File: config.mk
export PLATFORM = ihp-sg13g2
export DESIGN_NAME = sync_ena_scheduler
export DESIGN_NICKNAME = d
export VERILOG_FILES = /design/src/rtl/sync_sched_pkg.sv /design/src/rtl/sync_ena_scheduler_pick.sv /design/src/rtl/sync_ena_scheduler.sv
export SDC_FILE = /design/constraint.sdc
export NUM_CORES = 1
export LEC_CHECK = 0
export ABC_CLOCK_PERIOD_IN_PS = 2240
export BUFFER_PORTS_ARGS = -buffer_cell sg13g2_buf_4
export CORE_MARGIN = 35
export CORE_UTILIZATION = 47
export CTS_CLUSTER_DIAMETER = 30
export DETAILED_ROUTE_END_ITERATION = 8
export PLACE_DENSITY = 0.68
export REMOVE_ABC_BUFFERS = 1
export SKIP_CTS_REPAIR_TIMING = 1
export SYNTH_ARGS = -nofsm -noshare
export SYNTH_HDL_FRONTEND = slang
export SYNTH_SLANG_ARGS = --single-unit
File: constraint.sdc
create_clock -name clk -period 2.24 [get_ports clk]
set_input_delay 0.448 -clock clk [delete_from_list [all_inputs] [get_ports clk]]
set_output_delay 0.448 -clock clk [all_outputs]
set_load 0.02 [all_outputs]
File: src/rtl/sync_sched_pkg.sv
// Shared types and helpers for the ena scheduler.
// State encoding, mode codes and LFSR stepping.
package sync_sched_pkg;

  typedef enum logic [1:0] {
    IDLE,
    RUN,
    STEP_FIRE,
    STEP_HOLD
  } state_e;

  localparam logic MODE_RR   = 1'b0;
  localparam logic MODE_LFSR = 1'b1;

  localparam logic [15:0] LFSR_TAPS = 16'hB400;

  function automatic int idle_code(int ntrans);
    return ntrans + 1;
  endfunction

  function automatic logic [15:0] lfsr_adv(
    logic [15:0] v
  );
    return v[0] ? ((v >> 1) ^ LFSR_TAPS)
                : (v >> 1);
  endfunction

endpackage

File: src/rtl/sync_ena_scheduler_pick.sv
// Rotating-priority first-set-bit search.
// Purely combinational; shared by RR and LFSR modes.
module rot_pri_pick #(
  parameter int N = 8
) (
  input  logic [N-1:0]         req_i,
  input  logic [$clog2(N)-1:0] start_i,
  output logic [$clog2(N)-1:0] idx_o,
  output logic                 valid_o
);

  localparam int IW = $clog2(N);

  always_comb begin
    int   j;
    logic found;
    j       = 0;
    found   = 1'b0;
    idx_o   = '0;
    for (int i = 0; i < N; i++) begin
      j = int'(start_i) + i;
      if (j >= N) j = j - N;
      if (!found && req_i[j[IW-1:0]]) begin
        found = 1'b1;
        idx_o = IW'(j);
      end
    end
    valid_o = found;
  end

endmodule

File: src/rtl/sync_ena_scheduler.sv
// Fires at most one excited transition per cycle
// on a registered ena bus (RR or LFSR order).
module sync_ena_scheduler
  import sync_sched_pkg::*;
#(
  parameter int          NTRANS   = 8,
  parameter int          EW       = $clog2(NTRANS + 2),
  parameter int          QUIESCE  = 16,
  parameter logic [15:0] SEED_RST = 16'hACE1
) (
  input  logic              clk,
  input  logic              reset,
  input  logic              run,
  input  logic              step_req,
  output logic              step_ack,
  input  logic              mode,
  input  logic              seed_load,
  input  logic [15:0]       seed,
  input  logic [NTRANS-1:0] excited,
  output logic [EW-1:0]     ena,
  output logic              fired,
  output logic              stall,
  output logic [31:0]       fire_count
);

  localparam int IW = $clog2(NTRANS);
  localparam int CW = $clog2(QUIESCE + 1);
  localparam logic [EW-1:0] IDLE_E =
    EW'(idle_code(NTRANS));

  state_e          state_q, state_d;
  logic [EW-1:0]   ena_q, ena_d;
  logic            fired_q, fired_d;
  logic            ack_q, ack_d;
  logic [CW-1:0]   cnt_q, cnt_d;
  logic [31:0]     fc_q, fc_d;
  logic [IW-1:0]   rr_q, rr_d;
  logic [15:0]     lfsr_q, lfsr_d;

  logic [IW-1:0]   rr_start, lf_r, lf_start;
  logic [IW-1:0]   start, pidx;
  logic            pvalid, take;

  assign rr_start = (rr_q == IW'(NTRANS - 1))
                  ? '0 : rr_q + 1'b1;
  assign lf_r     = lfsr_q[IW-1:0];
  assign lf_start = (int'(lf_r) < NTRANS) ? lf_r
                  : IW'(int'(lf_r) - NTRANS);
  assign start    = (mode == MODE_LFSR)
                  ? lf_start : rr_start;

  rot_pri_pick #(
    .N(NTRANS)
  ) u_pick (
    .req_i  (excited),
    .start_i(start),
    .idx_o  (pidx),
    .valid_o(pvalid)
  );

  always_comb begin
    state_d = state_q;
    take    = 1'b0;
    ack_d   = 1'b0;
    unique case (state_q)
      IDLE: begin
        if (run)           state_d = RUN;
        else if (step_req) state_d = STEP_FIRE;
      end
      RUN: begin
        if (!run) state_d = IDLE;
        else      take    = pvalid;
      end
      STEP_FIRE: begin
        if (run) begin
          state_d = RUN;
        end else if (pvalid) begin
          take    = 1'b1;
          ack_d   = 1'b1;
          state_d = STEP_HOLD;
        end
      end
      STEP_HOLD: begin
        if (run)            state_d = RUN;
        else if (!step_req) state_d = IDLE;
      end
      default: state_d = IDLE;
    endcase
  end

  always_comb begin
    ena_d   = take ? EW'(pidx) : IDLE_E;
    fired_d = take;
    fc_d    = take ? fc_q + 32'd1 : fc_q;
    rr_d    = (take && mode == MODE_RR)
            ? pidx : rr_q;
    if (seed_load)
      lfsr_d = (seed == 16'h0) ? 16'h0001 : seed;
    else
      lfsr_d = lfsr_adv(lfsr_q);
    // idle cycles only count while actually running
    if (state_q == RUN && run && !pvalid)
      cnt_d = (cnt_q == CW'(QUIESCE))
            ? cnt_q : cnt_q + 1'b1;
    else
      cnt_d = '0;
  end

  always_ff @(posedge clk) begin
    if (reset) begin
      state_q <= IDLE;
      ena_q   <= IDLE_E;
      fired_q <= 1'b0;
      ack_q   <= 1'b0;
      cnt_q   <= '0;
      fc_q    <= '0;
      rr_q    <= IW'(NTRANS - 1);
      lfsr_q  <= SEED_RST;
    end else begin
      state_q <= state_d;
      ena_q   <= ena_d;
      fired_q <= fired_d;
      ack_q   <= ack_d;
      cnt_q   <= cnt_d;
      fc_q    <= fc_d;
      rr_q    <= rr_d;
      lfsr_q  <= lfsr_d;
    end
  end

  assign ena        = ena_q;
  assign fired      = fired_q;
  assign step_ack   = ack_q;
  assign stall      = (cnt_q == CW'(QUIESCE));
  assign fire_count = fc_q;

endmodule

== After elaboration in Yosys (flattened, before gate mapping) ==
Index checks and enable logic that the tools add are counted.

* Input bits: 30
* Register bits: 64

* Bitwise gates (word level): 5
* Order comparisons: 16
* Equality and inequality tests: 9
* Reductions and logical operators: 24
* Add/sub/neg operators: 18
* Muxes and demuxes: 58

{| class="wikitable"
|+ Operators by type and width
! cell !! number
|-
| 3-bit two-way mux || 18
|-
| 16-bit two-way mux || 3
|-
| 32-bit by 1-bit adder with 32-bit output (second input constant) || 1
|-
| 3-bit by 4-bit less-than comparator with 1-bit output (second input constant) || 8
|-
| 4-bit greater-or-equal comparator (second input constant) || 7
|-
| 1-bit binary-select mux with 3-bit select || 8
|-
| 3-bit by 1-bit subtractor with 3-bit output (second input constant) || 8
|-
| 1-bit two-way mux || 19
|-
| 3-bit by 3-bit adder with 4-bit output (second input constant) || 4
|-
| 16-bit logical NOT || 1
|-
| 2-bit two-way mux || 7
|-
| 1-bit logical AND || 10
|-
| 3-bit inequality test (second input constant) || 3
|-
| 3-bit by 2-bit adder with 4-bit output (second input constant) || 2
|-
| 1-bit logical NOT || 8
|-
| 2-bit one-hot mux with 4 select lines || 1
|-
| 2-bit OR reduction || 3
|-
| 5-bit by 1-bit adder with 5-bit output (second input constant) || 1
|-
| 5-bit equality test (second input constant) || 1
|-
| 3-bit by 1-bit adder with 4-bit output (second input constant) || 1
|-
| 2-bit equality test (second input constant) || 2
|-
| 3-bit by 4-bit greater-or-equal comparator with 1-bit output (second input constant) || 1
|-
| 4-bit two-way mux || 1
|-
| 1-bit inverter || 4
|-
| 8 further kinds || 8
|}

== Depth between registers and ports, before layout ==
Gate-level depths: netlist (run 1).

* Word-level depth: 34
* Mapped depth: 14
* Depth with buffers taken out: 9

== Modules after synthesis ==
Synthesis (run 1) repeated with hierarchy kept, for this count alone.

* Cells, all modules: 487
* Area, all modules: 7,656.5 um^2

{| class="wikitable"
|+ By module, submodules not included
! module !! seq. area each (um^2) !! area each (um^2) !! cells an instance !! times used
|-
| sync_ena_scheduler || 3,135.3 || 5,802.4 || 328 || 1
|-
| rot_pri_pick || 0.0 || 1,854.1 || 159 || 1
|}

== Worst setup path after synthesis (run 1) ==
No wires, ideal clock.

* Path type: in2reg
* From: input port mode
* To: register fc_q[31], in the netlist fire_count[31]
* Data required time: 2.116 ns
* Data arrival time: 1.902 ns
* Setup slack: 0.214 ns
* Stages: 13
* Setup time: 0.124 ns
* Path through: buf_8 nand2b_1 mux2_1 nand2_1 buf_4 mux4_1 and2_1 and4_1 buf_2 buf_8 nor4_1 xnor2_1 nor2_1

* Cells in the longest elaborated chain, start to end: 30
* Elaborated cells between the ends (all ways): 74
* Those cells by class: add/sub (15); order compare (8); mux (37); reduce/logical (14)

{| class="wikitable"
|+ RTL lines
! element !! line !! RTL
|-
| from (decl) || sync_ena_scheduler.sv:16 || <nowiki>input logic mode,</nowiki>
|-
| 3-bit two-way mux * || sync_ena_scheduler.sv:50 || <nowiki>? lf_start : rr_start;</nowiki>
|-
| parallel branches: the longest is 25 deep, another holds 3-bit by 1-bit adder with 4-bit output || - ||
|-
| 1-bit two-way mux * || sync_ena_scheduler_pick.sv:23 || <nowiki>if (!found && req_i[j[IW-1:0]]) begin</nowiki>
|-
| 1-bit two-way mux || sync_ena_scheduler.sv:77 || <nowiki>end else if (pvalid) begin</nowiki>
|-
| 1-bit two-way mux || sync_ena_scheduler.sv:75 || <nowiki>if (run) begin</nowiki>
|-
| 1-bit one-hot mux with 2 select lines * || sync_ena_scheduler.sv:65 || <nowiki>unique case (state_q)</nowiki>
|-
| to (signal assigned) || sync_ena_scheduler.sv:116 || <nowiki>fc_q <= '0;</nowiki>
|-
| to (signal assigned) || sync_ena_scheduler.sv:125 || <nowiki>fc_q <= fc_d;</nowiki>
|-
| to (decl) || sync_ena_scheduler.sv:36 || <nowiki>logic [31:0] fc_q, fc_d;</nowiki>
|}

Mark *: on every way between the ends. The select of a mux whose other input is x is not followed.
A chain may end at the register's enable or synchronous reset.

== Worst setup path after layout (run 1) ==
* From: register lfsr_q[0]
* To: register fc_q[17], in the netlist fire_count[17]

* Cells in the longest elaborated chain, start to end: 30
* Elaborated cells between the ends (all ways): 74
* Those cells by class: add/sub (15); order compare (8); mux (37); reduce/logical (14)

{| class="wikitable"
|+ RTL lines
! element !! line !! RTL
|-
| from (decl) || sync_ena_scheduler.sv:38 || <nowiki>logic [15:0] lfsr_q, lfsr_d;</nowiki>
|-
| from (signal assigned) || sync_ena_scheduler.sv:127 || <nowiki>lfsr_q <= lfsr_d;</nowiki>
|-
| 3-bit two-way mux * || sync_ena_scheduler.sv:50 ||
|-
| parallel branches: the longest is 25 deep, another holds 3-bit by 1-bit adder with 4-bit output || - ||
|-
| 1-bit two-way mux * || sync_ena_scheduler_pick.sv:23 ||
|-
| 1-bit two-way mux || sync_ena_scheduler.sv:77 ||
|-
| 1-bit two-way mux || sync_ena_scheduler.sv:75 ||
|-
| 1-bit one-hot mux with 2 select lines * || sync_ena_scheduler.sv:65 ||
|}

Marks and branches as above.

==> results of run 1 <==
## through the flow
| step | std cells | worst slack, ns | utilization, % |
|---|---|---|---|
| 6_report | 649 | 0.1343 | 62.31 |
| 3_3_place_gp | 632 | 0.01008 | 59.74 |
| 2_1_floorplan | 500 | -0.3133 | - |
| 3_5_place_dp | 632 | -0.06140 | 59.74 |
| 5_1_grt | 649 | 0.01322 | 62.31 |
| 4_1_cts | 649 | 0.1462 | 62.31 |
## worst paths after layout
check	slack (ns)	depth (start not counted)	endpoint	startpoint
min	0.28	2	state_q[1]	run
max reg2reg	0.13	12	fire_count[17]	lfsr_q[0]
min reg2reg	0.29	2	lfsr_q[4]	lfsr_q[5]
max	0.13	12	fire_count[17]	lfsr_q[0]
## power by group through the flow
stage | combinational, mW | sequential (mW) | clock (mW)
after floorplan | 0.247 | 1.59 | 0
after global placement | 0.406 | 1.59 | 0
after detailed placement | 0.412 | 1.59 | 0
after CTS | 0.414 | 1.57 | 0.863
after global routing | 0.457 | 1.57 | 0.913
final | 0.419 | 1.57 | 0.845
## synth_stat cells, types with 4 or more instances
cell      count
a21oi_1      21
dfrbpq_1     64
nor2b_1       5
xnor2_1      23
and3_1        4
and2_1       22
xor2_1       18
nand2b_1     20
nand2_2       4
nand3_1      24
a221oi_1     11
buf_8         7
nor2_2        5
buf_1        14
inv_1        12
or2_1        11
nor3_1       16
nand2_1      32
mux4_1        7
nand4_1      13
nor4_1       15
nor2_1       53
mux2_1       13
a21o_1        9
buf_4         9
o21ai_1      18
## registers in the layout, summed over array words and instances, names as in the netlist
name	cells
fire_count	32
lfsr_q	16
cnt_q	5
step_ack	1
fired	1
rr_q	3
ena	4
state_q	2
## final cells by class
type	instances	share of cell area (%)
multi-input combinational	360	41.09
timing repair buffer	132	16.27
clock buffer	17	4.119
tie	64	4.882
sequential	64	32.95
inverter	12	0.6865
## critical path: cells and delay by family, from the launching register on
kind                   cells  cell delay (ns)
XOR/XNOR                   1             0.15
buffers and inverters      3             0.37
flip-flops                 1             0.27
multiplexers               1             0.24
AND/OR/NAND/NOR            7             0.96
## cell families after synthesis
logic type	count (synthesis)	synth area share [%]
xor gates and xnor gates	41	7.890
and+or+nand+nor	237	28.41
muxes	21	6.928
AOI/OAI and AO/OA	61	8.611
other	1	0.09622
DFF	64	41.57
buffers and inverters	45	6.495
## per-layer routing
layer	part of all wire, %	vias up	GRT usage, %
Metal4	2.7	2	0.1770
Metal5	0.0065	-	0
Metal3	40	62	7.933
Metal1	-	1978	-
Metal2	57	1606	14.16
==> summary.md, run 1 <==
| Metric | Value |
|---|---|
| DR iter-0 viols | 172 |
| Peak VDD IR | 6.707 mV |
| First-pass GRT wire length | 24440 um |
| Area contributors post-synth | dfrbpq_1, nor2_1, xnor2_1 |
| Register share of total power | 55.4% |
| DIE HEIGHT | 196.7 um |
| # IOs | 69 |
| Register area | 3135 um^2 |
| Crit path arrival time | 2.31 ns |
| Pwr dens | 298.1 nW/um^2 |
| Via-to-Cell Ratio | 5.621 |
| DR WL/cell | 23.66 um |
| Area of the die | 38680 um^2 |
| Multi-input gate area | 3910 um^2 |
| CTS tree | done |
| Skew final | 0.003320 ns |
| NumNets Final | 681 |
| Drt drc | 0 |
| HPWL Detailed | 12870 um |
| Total track usage | 5.404% |
| Hold slack | 0.2794 ns |
| P_leak | 411.3 nW |
| Pwr Total | 2.837 mW |
| Register area share after synthesis | 41.57% |
| Tcrit/Tclk final | 94.00% |
| Sw frac | 19.21% |
| Via Count | 3648 |
| Fillers | 829 |
| Slew @ Worst Pin | 0.3911 ns |
| Crit Path Max Fanout | 8 |
| Pin count of the biggest net entering global routing | 17 |
| Primary FF master, synth | dfrbpq_1 |
| Slowest stage cell, crit path | dfrbpq_1 |
| Most frequent cells in the layout | buf_4, dfrbpq_1, tiehi |
| Status | complete, but fails checks |
| HP Class | in -> reg |
| CP Capture Type | register |
| Rows | 32 |
| Pins Over Slew Limit | 0 |
| Mapped cell area | 7542 um^2 |
| Tmin final | 2.106 ns |
| Synth warn | 1 |
| Final setup viols | 0 |
| DRT Pass-1 Iters | 4 |
| CTS H-tree lvls | 4 |
| Failing checks | max-fanout violations |
| Area leader, netlist | dfrbpq_1 |
| Max Cap Viol | 0 |
| Root Buffer | buf_4 |
| N_diodes | 0 |
| TAP cells | 0 |
| Initial Util | 49.39% |
| WL Metal3 | 6199 um |
| Setup TNS | 0 ns |
| Critical Path Source Type | register |
| Clock power frac | 29.8% |
| Net switching power | 544.8 uW |
| Share of layout cells above drive strength 1 | 16.95% |
| Final WL | 15360 um |
| Pint | 2.291 mW |
| CP cell instances | nand2_1 > buf_1 > nand3_1 > and2_1 > mux4_1 > and3_2 > and4_1 > buf_8 > buf_2 > nor4_1 > xnor2_1 > nor2_1 |
| GRT overflow | 0 |
| CTS Buf Count | 17 |
| WS Path Type | reg -> reg |
| Relative slew slack | 84.40% |
| Core area | 15270 um^2 |
| Worst Path Required | 2.45 ns |
| Final Cell Area | 9515 um^2 |
| Clk buf depth | 2 |
| Initial antenna violation count | 0 |
| Die width | 196.7 um |
| Vias in the first global route | 3818 |
| Unrepaired setup endpoints after global routing | no |
| Avg Cell Area, Syn | 16.05 um^2 |
| Post-route ant nets | 0 |
| Length of routed Metal4 wiring | 417 um |
| Count of cell types in the netlist | 36 |
| Yosys top cell area share | 41.57% |
| Clk slew on worst S/H paths | 0.03 ns |
| DRT Metal2 WL | 8738 um |
| Synthesized flop and latch total | 64 |
| Cell count after synthesis | 470 |
| Slowest cell delay on critical path | 0.27 ns |
| Final Hold Vio Count | 0 |
| Port buffer count | 68 |
| Gpl congestion | 0.5111 |
| Comb pwr share | 14.8% |
| Most common cell after layout, fill and taps aside | buf_4 |
| Layout area overhead | 26.15% |
| Max-fanout violation count | 1 |
| DP Area | 9123 um^2 |
| CTS Sinks | 64 |
| Achievable Freq | 474.9 MHz |
| Clock latency on the worst-skew pair | 0.33 ns |
Note: power is estimated with default switching activity, not from simulation.
==> run 2, diff against run 1 <==
--- a/config.mk
+++ b/config.mk
@@ -16,4 +16,5 @@
 export SKIP_CTS_REPAIR_TIMING = 1
 export SYNTH_ARGS = -nofsm -noshare
 export SYNTH_HDL_FRONTEND = slang
+export SYNTH_HIERARCHICAL = 1
 export SYNTH_SLANG_ARGS = --single-unit
==> run 2 against run 1 <==
Net effect: the flow finishes with violations (max-fanout violations, negative setup slack); utilization increased by 2.0 points; die area increased by 0.97%; global-route usage increased by 0.18 points; maximum frequency decreased by 11%; non-clock buffer count increased by 46; sequential cell count unchanged; critical endpoint is now fire_count[31]; largest cell class unchanged; largest power group unchanged.
==> summary.md, run 2 <==
| Metric | Value |
|---|---|
| Pint | 2.331 mW |
| Comb pwr share | 16.4% |
| Relative slew slack | 91.12% |
| Primary FF master, synth | dfrbpq_1 |
| Register area share after synthesis | 40.95% |
| Register share of total power | 54.2% |
| Synth warn | 4 |
| Root Buffer | buf_4 |
| TAP cells | 0 |
| CP startpoint | rr_q[1] |
| Clock power frac | 29.4% |
| Total track usage | 5.581% |
| Most frequent cells after synthesis | dfrbpq_1, nor2_1, a21oi_1, nand2_1, o21ai_1 |
| Final core utilization | 64.27% |
| Vias in the first global route | 4058 |
| Slew @ Worst Pin | 0.2228 ns |
| Critical Path Source Type | register |
| Skew final | 0.004910 ns |
| Via Count | 4020 |
| Most frequent cells in the layout | buf_1, buf_4, tiehi |
| Clock latency on the worst-skew pair | 0.33 ns |
| Max-fanout violation count | 1 |
| R2R Path Start | rr_q[1] |
| CTS Sinks | 64 |
| Initial antenna violation count | 0 |
| Pwr dens | 283.6 nW/um^2 |
| Clk slew on worst S/H paths | 0.03 ns |
| Final Hold Vio Count | 0 |
| Post-route ant nets | 0 |
| DR WL/cell | 23.44 um |
| Final WS setup | -0.1132 ns |
| Initial Util | 48.26% |
| CP Capture Type | register |
| N_diodes | 0 |
| Multi-input gate area | 4166 um^2 |
| HPWL Detailed | 13550 um |
| NumNets Final | 749 |
| Fillers | 834 |
| Area of the die | 39060 um^2 |
| Crit Path Max Fanout | 6 |
| Area contributors post-synth | dfrbpq_1, mux2_1, nor2_1 |
| Area leader, netlist | dfrbpq_1 |
| CTS tree | done |
| Hold slack | 0.2772 ns |
| Tmin final | 2.353 ns |
| DIE HEIGHT | 197.6 um |
| Register area | 3139 um^2 |
| Net switching power | 561.3 uW |
| HP Class | in -> reg |
| Hold wc startpoint | run |
| Failing checks | max-fanout violations, negative setup slack |
| Final WL | 16810 um |
| Pin count of the biggest net entering global routing | 17 |
| WS Path Type | reg -> reg |
| Port buffer count | 68 |
| Gpl congestion | 0.5321 |
| Peak VDD IR | 8.326 mV |
| Cell count after synthesis | 487 |
| Pwr Total | 2.892 mW |
| DR iter-0 viols | 196 |
| Pins Over Slew Limit | 0 |
| Most common cell after layout, fill and taps aside | buf_1 |
| P_leak | 414.9 nW |
| Via-to-Cell Ratio | 5.607 |
| First-pass GRT wire length | 25650 um |
| Rows | 33 |
| Yosys top cell area share | 40.95% |
| Most common cell in the netlist | dfrbpq_1 |
| Max Cap Viol | 0 |
| CTS Buf Count | 17 |
| Sw frac | 19.41% |
| Post-route insts no fill | 717 |
| Unrepaired setup endpoints after global routing | yes |
| Achievable Freq | 424.9 MHz |
| Worst Path Required | 2.45 ns |
| Mapped cell area | 7657 um^2 |
| Status | complete, but fails checks |
| Placed Cells | 687 |
| CTS H-tree lvls | 4 |
| GRT overflow | 0 |
| DRT Pass-1 Iters | 4 |
| Share of layout cells above drive strength 1 | 18.27% |
| # IOs | 69 |
| Clk buf depth | 2 |
| Drt drc | 0 |
| Avg Cell Area, Syn | 15.72 um^2 |
| Tcrit/Tclk final | 105.1% |
| Setup TNS | -1.164 ns |
| Count of cell types in the netlist | 37 |
| Layout area overhead | 33.17% |
| Final setup viols | 22 |
| Max reg flops | 32 |
| Synthesized flop and latch total | 64 |
| Core area | 15870 um^2 |
| Crit path arrival time | 2.56 ns |
| Die width | 197.6 um |
-- run 2: cell count changes after synthesis, moves of 9 or more --
cell	before	now
a21oi_1	21	39
a221oi_1	11	1
and2_1	22	9
mux2_1	13	28
nand3_1	24	11
o21ai_1	18	30
or3_1	1	10
xor2_1	18	6
-- run 2: cells by family (layout without fill, tap and decap cells) --
logic type | Yosys count | in the layout | synth area share [%]
xor gates and xnor gates | 26 | 26 | 4.929
buffers and inverters | 48 | 215 | 5.521
muxes | 36 | 36 | 10.62
DFF | 64 | 64 | 40.95
and+or+nand+nor | 232 | 232 | 28.01
AOI/OAI and AO/OA | 80 | 80 | 9.879
other | 1 | 64 | 0.09479
-- run 2: area by class of cell --
type,instances,share of cell area [%]
Multi-Input combinational cell,374,40.85
Sequential cell,64,30.78
Timing Repair Buffer,178,18.90
Tie cell,64,4.555
Clock buffer,17,3.843
Inverter,20,1.068
-- run 2: path summary, 6_finish.rpt --
kind	endpoint	depth (start not counted)	slack, ns
min	state_q[1]	2	0.28
max	fire_count[31]	15	-0.11
max reg2reg	fire_count[31]	15	-0.11
min reg2reg	lfsr_q[3]	2	0.30
-- run 2: per-stage QoR --
step	area, um^2	setup WS (ns)
6_report	10200	-0.1132
4_1_cts	9981	-0.1973
3_5_place_dp	9589	-0.3476
2_1_floorplan	7800	-1.476
3_3_place_gp	9589	-0.2528
5_1_grt	10200	-0.2663
-- run 2: power by group through the flow --
stage / clock (mW) / combinational [mW] / sequential (mW)
after floorplan: 0 / 0.262 / 1.58
final: 0.850 / 0.473 / 1.57
after CTS: 0.871 / 0.446 / 1.57
after global placement: 0 / 0.439 / 1.58
after global routing: 0.911 / 0.515 / 1.57
after detailed placement: 0 / 0.445 / 1.58
-- run 2: worst max-delay path, cell delays in order (launching register included) --
cell and delay, ns:
dfrbpq_2 0.20, nand2_2 0.05, xor2_1 0.11, o21ai_1 0.11, buf_2 0.13, buf_2 0.10, mux2_1 0.17, mux4_1 0.23
nor3_2 0.10, nand4_1 0.17, nor2b_2 0.14, a22oi_1 0.18, or4_1 0.25, buf_1 0.12, nor4_2 0.04, mux2_1 0.14
-- run 2: routing by layer --
layer   GRT usage (%)  vias to the layer above  routed length (um)
Metal3          9.320                       82                7575
Metal2          13.41                     1774                8894
Metal5              0                        -                   0
Metal1              -                     2164                   -
Metal4              0                        0                 338
==> run 3, diff against run 2 <==
--- a/config.mk
+++ b/config.mk
@@ -5,13 +5,14 @@
 export SDC_FILE = /design/constraint.sdc
 export NUM_CORES = 1
 export LEC_CHECK = 0
+export ABC_AREA = 1
 export ABC_CLOCK_PERIOD_IN_PS = 2240
 export BUFFER_PORTS_ARGS = -buffer_cell sg13g2_buf_4
 export CORE_MARGIN = 35
 export CORE_UTILIZATION = 47
 export CTS_CLUSTER_DIAMETER = 30
 export DETAILED_ROUTE_END_ITERATION = 8
-export PLACE_DENSITY = 0.68
+export PLACE_DENSITY = 0.7
 export REMOVE_ABC_BUFFERS = 1
 export SKIP_CTS_REPAIR_TIMING = 1
 export SYNTH_ARGS = -nofsm -noshare
==> run 3 against run 2 <==
Net effect: the flow still finishes with violations (max-fanout violations, negative setup slack); register-to-register slack got worse by 0.15 ns; area after synthesis fell by 14%; clock power fell by 0.6%; first-iteration DRC count rose by 2.6%; worst setup slack got worse by 0.15 ns; clock skew rose by 0.0023 ns; total power rose by 1.2%; sequential cell count did not move; count of clock-buffer cells in the layout did not move; sequential power barely moved; global-route usage fell by 0.25 points; sequential share of layout area rose by 3.1 points.
==> summary.md, run 3 <==
| Metric | Value |
|---|---|
| Status | complete, but fails checks |
| Failing checks | max-fanout violations, negative setup slack |
| Post-route ant nets | 0 |
| Final WS setup | -0.2600 ns |
| Setup TNS | -3.228 ns |
| Final WL | 14380 um |
| Vias in the first global route | 3618 |
| Core area | 13390 um^2 |
| GRT overflow | 0 |
| Synth warn | 4 |
| Most common cell in the netlist | inv_1 |
| Share of layout cells above drive strength 1 | 20.39% |
| Most frequent cells in the layout | buf_1, buf_4, inv_1 |
| Post-route insts no fill | 721 |
| Relative slew slack | 86.60% |
| Die width | 188.2 um |
| HPWL Detailed | 11700 um |
| Final setup viols | 22 |
| Worst Path Required | 2.44 ns |
| Register area share after synthesis | 47.77% |
| Most frequent cells after synthesis | inv_1, nand2_1, dfrbpq_1, nor2_1, nor3_1 |
| NumNets Final | 753 |
| DRT Pass-1 Iters | 4 |
| Layout area overhead | 41.22% |
| Gpl congestion | 0.5063 |
| Area leader, netlist | dfrbpq_1 |
| CTS tree | done |
| N_diodes | 0 |
| Initial Util | 49.01% |
| Primary FF master, synth | dfrbpq_1 |
| Count of cell types in the netlist | 27 |
| CTS Buf Count | 17 |
| Via-to-Cell Ratio | 5.049 |
| Cell count after synthesis | 477 |
| Most common cell after layout, fill and taps aside | buf_1 |
| R2R Path Start | rr_q[0] |
| Pin count of the biggest net entering global routing | 17 |
| CTS Sinks | 64 |
| Placed Cells | 683 |
| Root Buffer | buf_4 |
| Pwr Total | 2.926 mW |
| Avg Cell Area, Syn | 13.76 um^2 |
| Critical Path Source Type | primary input |
| Hold slack | 0.2772 ns |
| Pre-CTS setup slack | -0.6053 ns |
| First-pass GRT wire length | 22190 um |
| Clk buf depth | 2 |
| CP Capture Type | register |
| Synthesized flop and latch total | 64 |
| Rows | 30 |
| TAP cells | 0 |
| Tcrit/Tclk final | 111.6% |
| Achievable Freq | 400.0 MHz |
| Port buffer count | 68 |
| DRT Metal2 WL | 7887 um |
| Length of routed Metal4 wiring | 477 um |
| Max Cap Viol | 0 |
| Total track usage | 5.335% |
| Slew @ Worst Pin | 0.3360 ns |
| Final Hold Vio Count | 0 |
| Tmin final | 2.500 ns |
| R2R Setup Slk | -0.26 ns |
| DR WL/cell | 19.95 um |
| Max-fanout violation count | 1 |
| Drt drc | 0 |
| Crit Path Max Fanout | 5 |
| Initial antenna violation count | 0 |
| Yosys top cell area share | 47.77% |
| Peak VDD IR | 6.438 mV |
| Max reg flops | 32 |
| Pins Over Slew Limit | 0 |
| Area of the die | 35410 um^2 |
| Via Count | 3640 |
| Area contributors post-synth | dfrbpq_1, nand2_1, inv_1 |
| WS Path Type | in -> reg |
| CTS H-tree lvls | 4 |
| DIE HEIGHT | 188.2 um |
| CP startpoint | mode |
| Crit path arrival time | 2.70 ns |
| Skew final | 0.007225 ns |
| Clock latency on the worst-skew pair | 0.33 ns |
| Mapped cell area | 6563 um^2 |
| Pwr dens | 315.7 nW/um^2 |
| Unrepaired setup endpoints after global routing | yes |
| DR iter-0 viols | 201 |
| P_leak | 313.1 nW |
| HP Class | reg -> reg |
| Clk slew on worst S/H paths | 0.03 ns |
| WL Metal3 | 5995 um |
| Hold wc startpoint | lfsr_q[6] |
| # IOs | 69 |
[run 3: final cells by class]
| type | count | area, um^2 |
|---|---|---|
| Timing Repair Buffer | 175 | 1823 |
| Clock buffer | 17 | 391.9 |
| Multi-Input combinational cell | 322 | 2999 |
| Fill cell | 665 | 4122 |
| Tie cell | 64 | 464.5 |
| Inverter | 79 | 451.8 |
| Sequential cell | 64 | 3137 |
[run 3: power by group]
part	total, mW	internal, mW	switching [mW]
Sequential	1.59	1.58	0.0134
Combinational	0.492	0.220	0.272
Clock	0.845	0.537	0.308
[run 3: logic make-up (layout without fill, tap and decap cells)]
kind of cell              count (synthesis)  in the layout  share of synthesized area, %
other                                     1             64                        0.1106
and+or+nand+nor                         255            255                         33.54
xor gates and xnor gates                 10             10                         2.212
AOI/OAI and AO/OA                        57             57                         7.907
buffers and inverters                    90            271                         8.460
DFF                                      64             64                         47.77
[run 3: final timing paths]
path	cells after the start	end
worst max-delay path	22	fire_count[21]
worst min-delay path	2	lfsr_q[5]
worst max register to register	22	fire_count[21]
worst min register to register	2	lfsr_q[5]
[run 3: routing by layer]
layer | global-route usage [%] | vias up | share of wire (%)
Metal1 | - | 2021 | -
Metal2 | 13.54 | 1544 | 55
Metal3 | 8.337 | 73 | 42
Metal4 | 0 | 2 | 3.3
Metal5 | 0 | - | 0.15
[run 3: critical path, cell delays in order]
cell and delay [ns]:
buf_4 0.07, inv_1 0.05, o21ai_1 0.24, nand2_2 0.12
inv_1 0.06, nor2_2 0.06, nand2_1 0.05, nand2_1 0.11
nor2_2 0.10, nor2_1 0.07, nand3_1 0.07, nor3_2 0.05
nand3b_1 0.08, nand3_1 0.10, nand2_1 0.07, nand4_1 0.14
nor3_2 0.13, nand4_1 0.17, nor3_2 0.15, buf_8 0.11
nand4_1 0.12, a21oi_1 0.12
[run 3: stage by stage]
stage	instance area [um^2]	utilization [%]
after global routing	9268	69.21
final	9268	69.21
after floorplan	6906	-
after global placement	8544	63.81
after detailed placement	8544	63.81
after CTS	8936	66.73
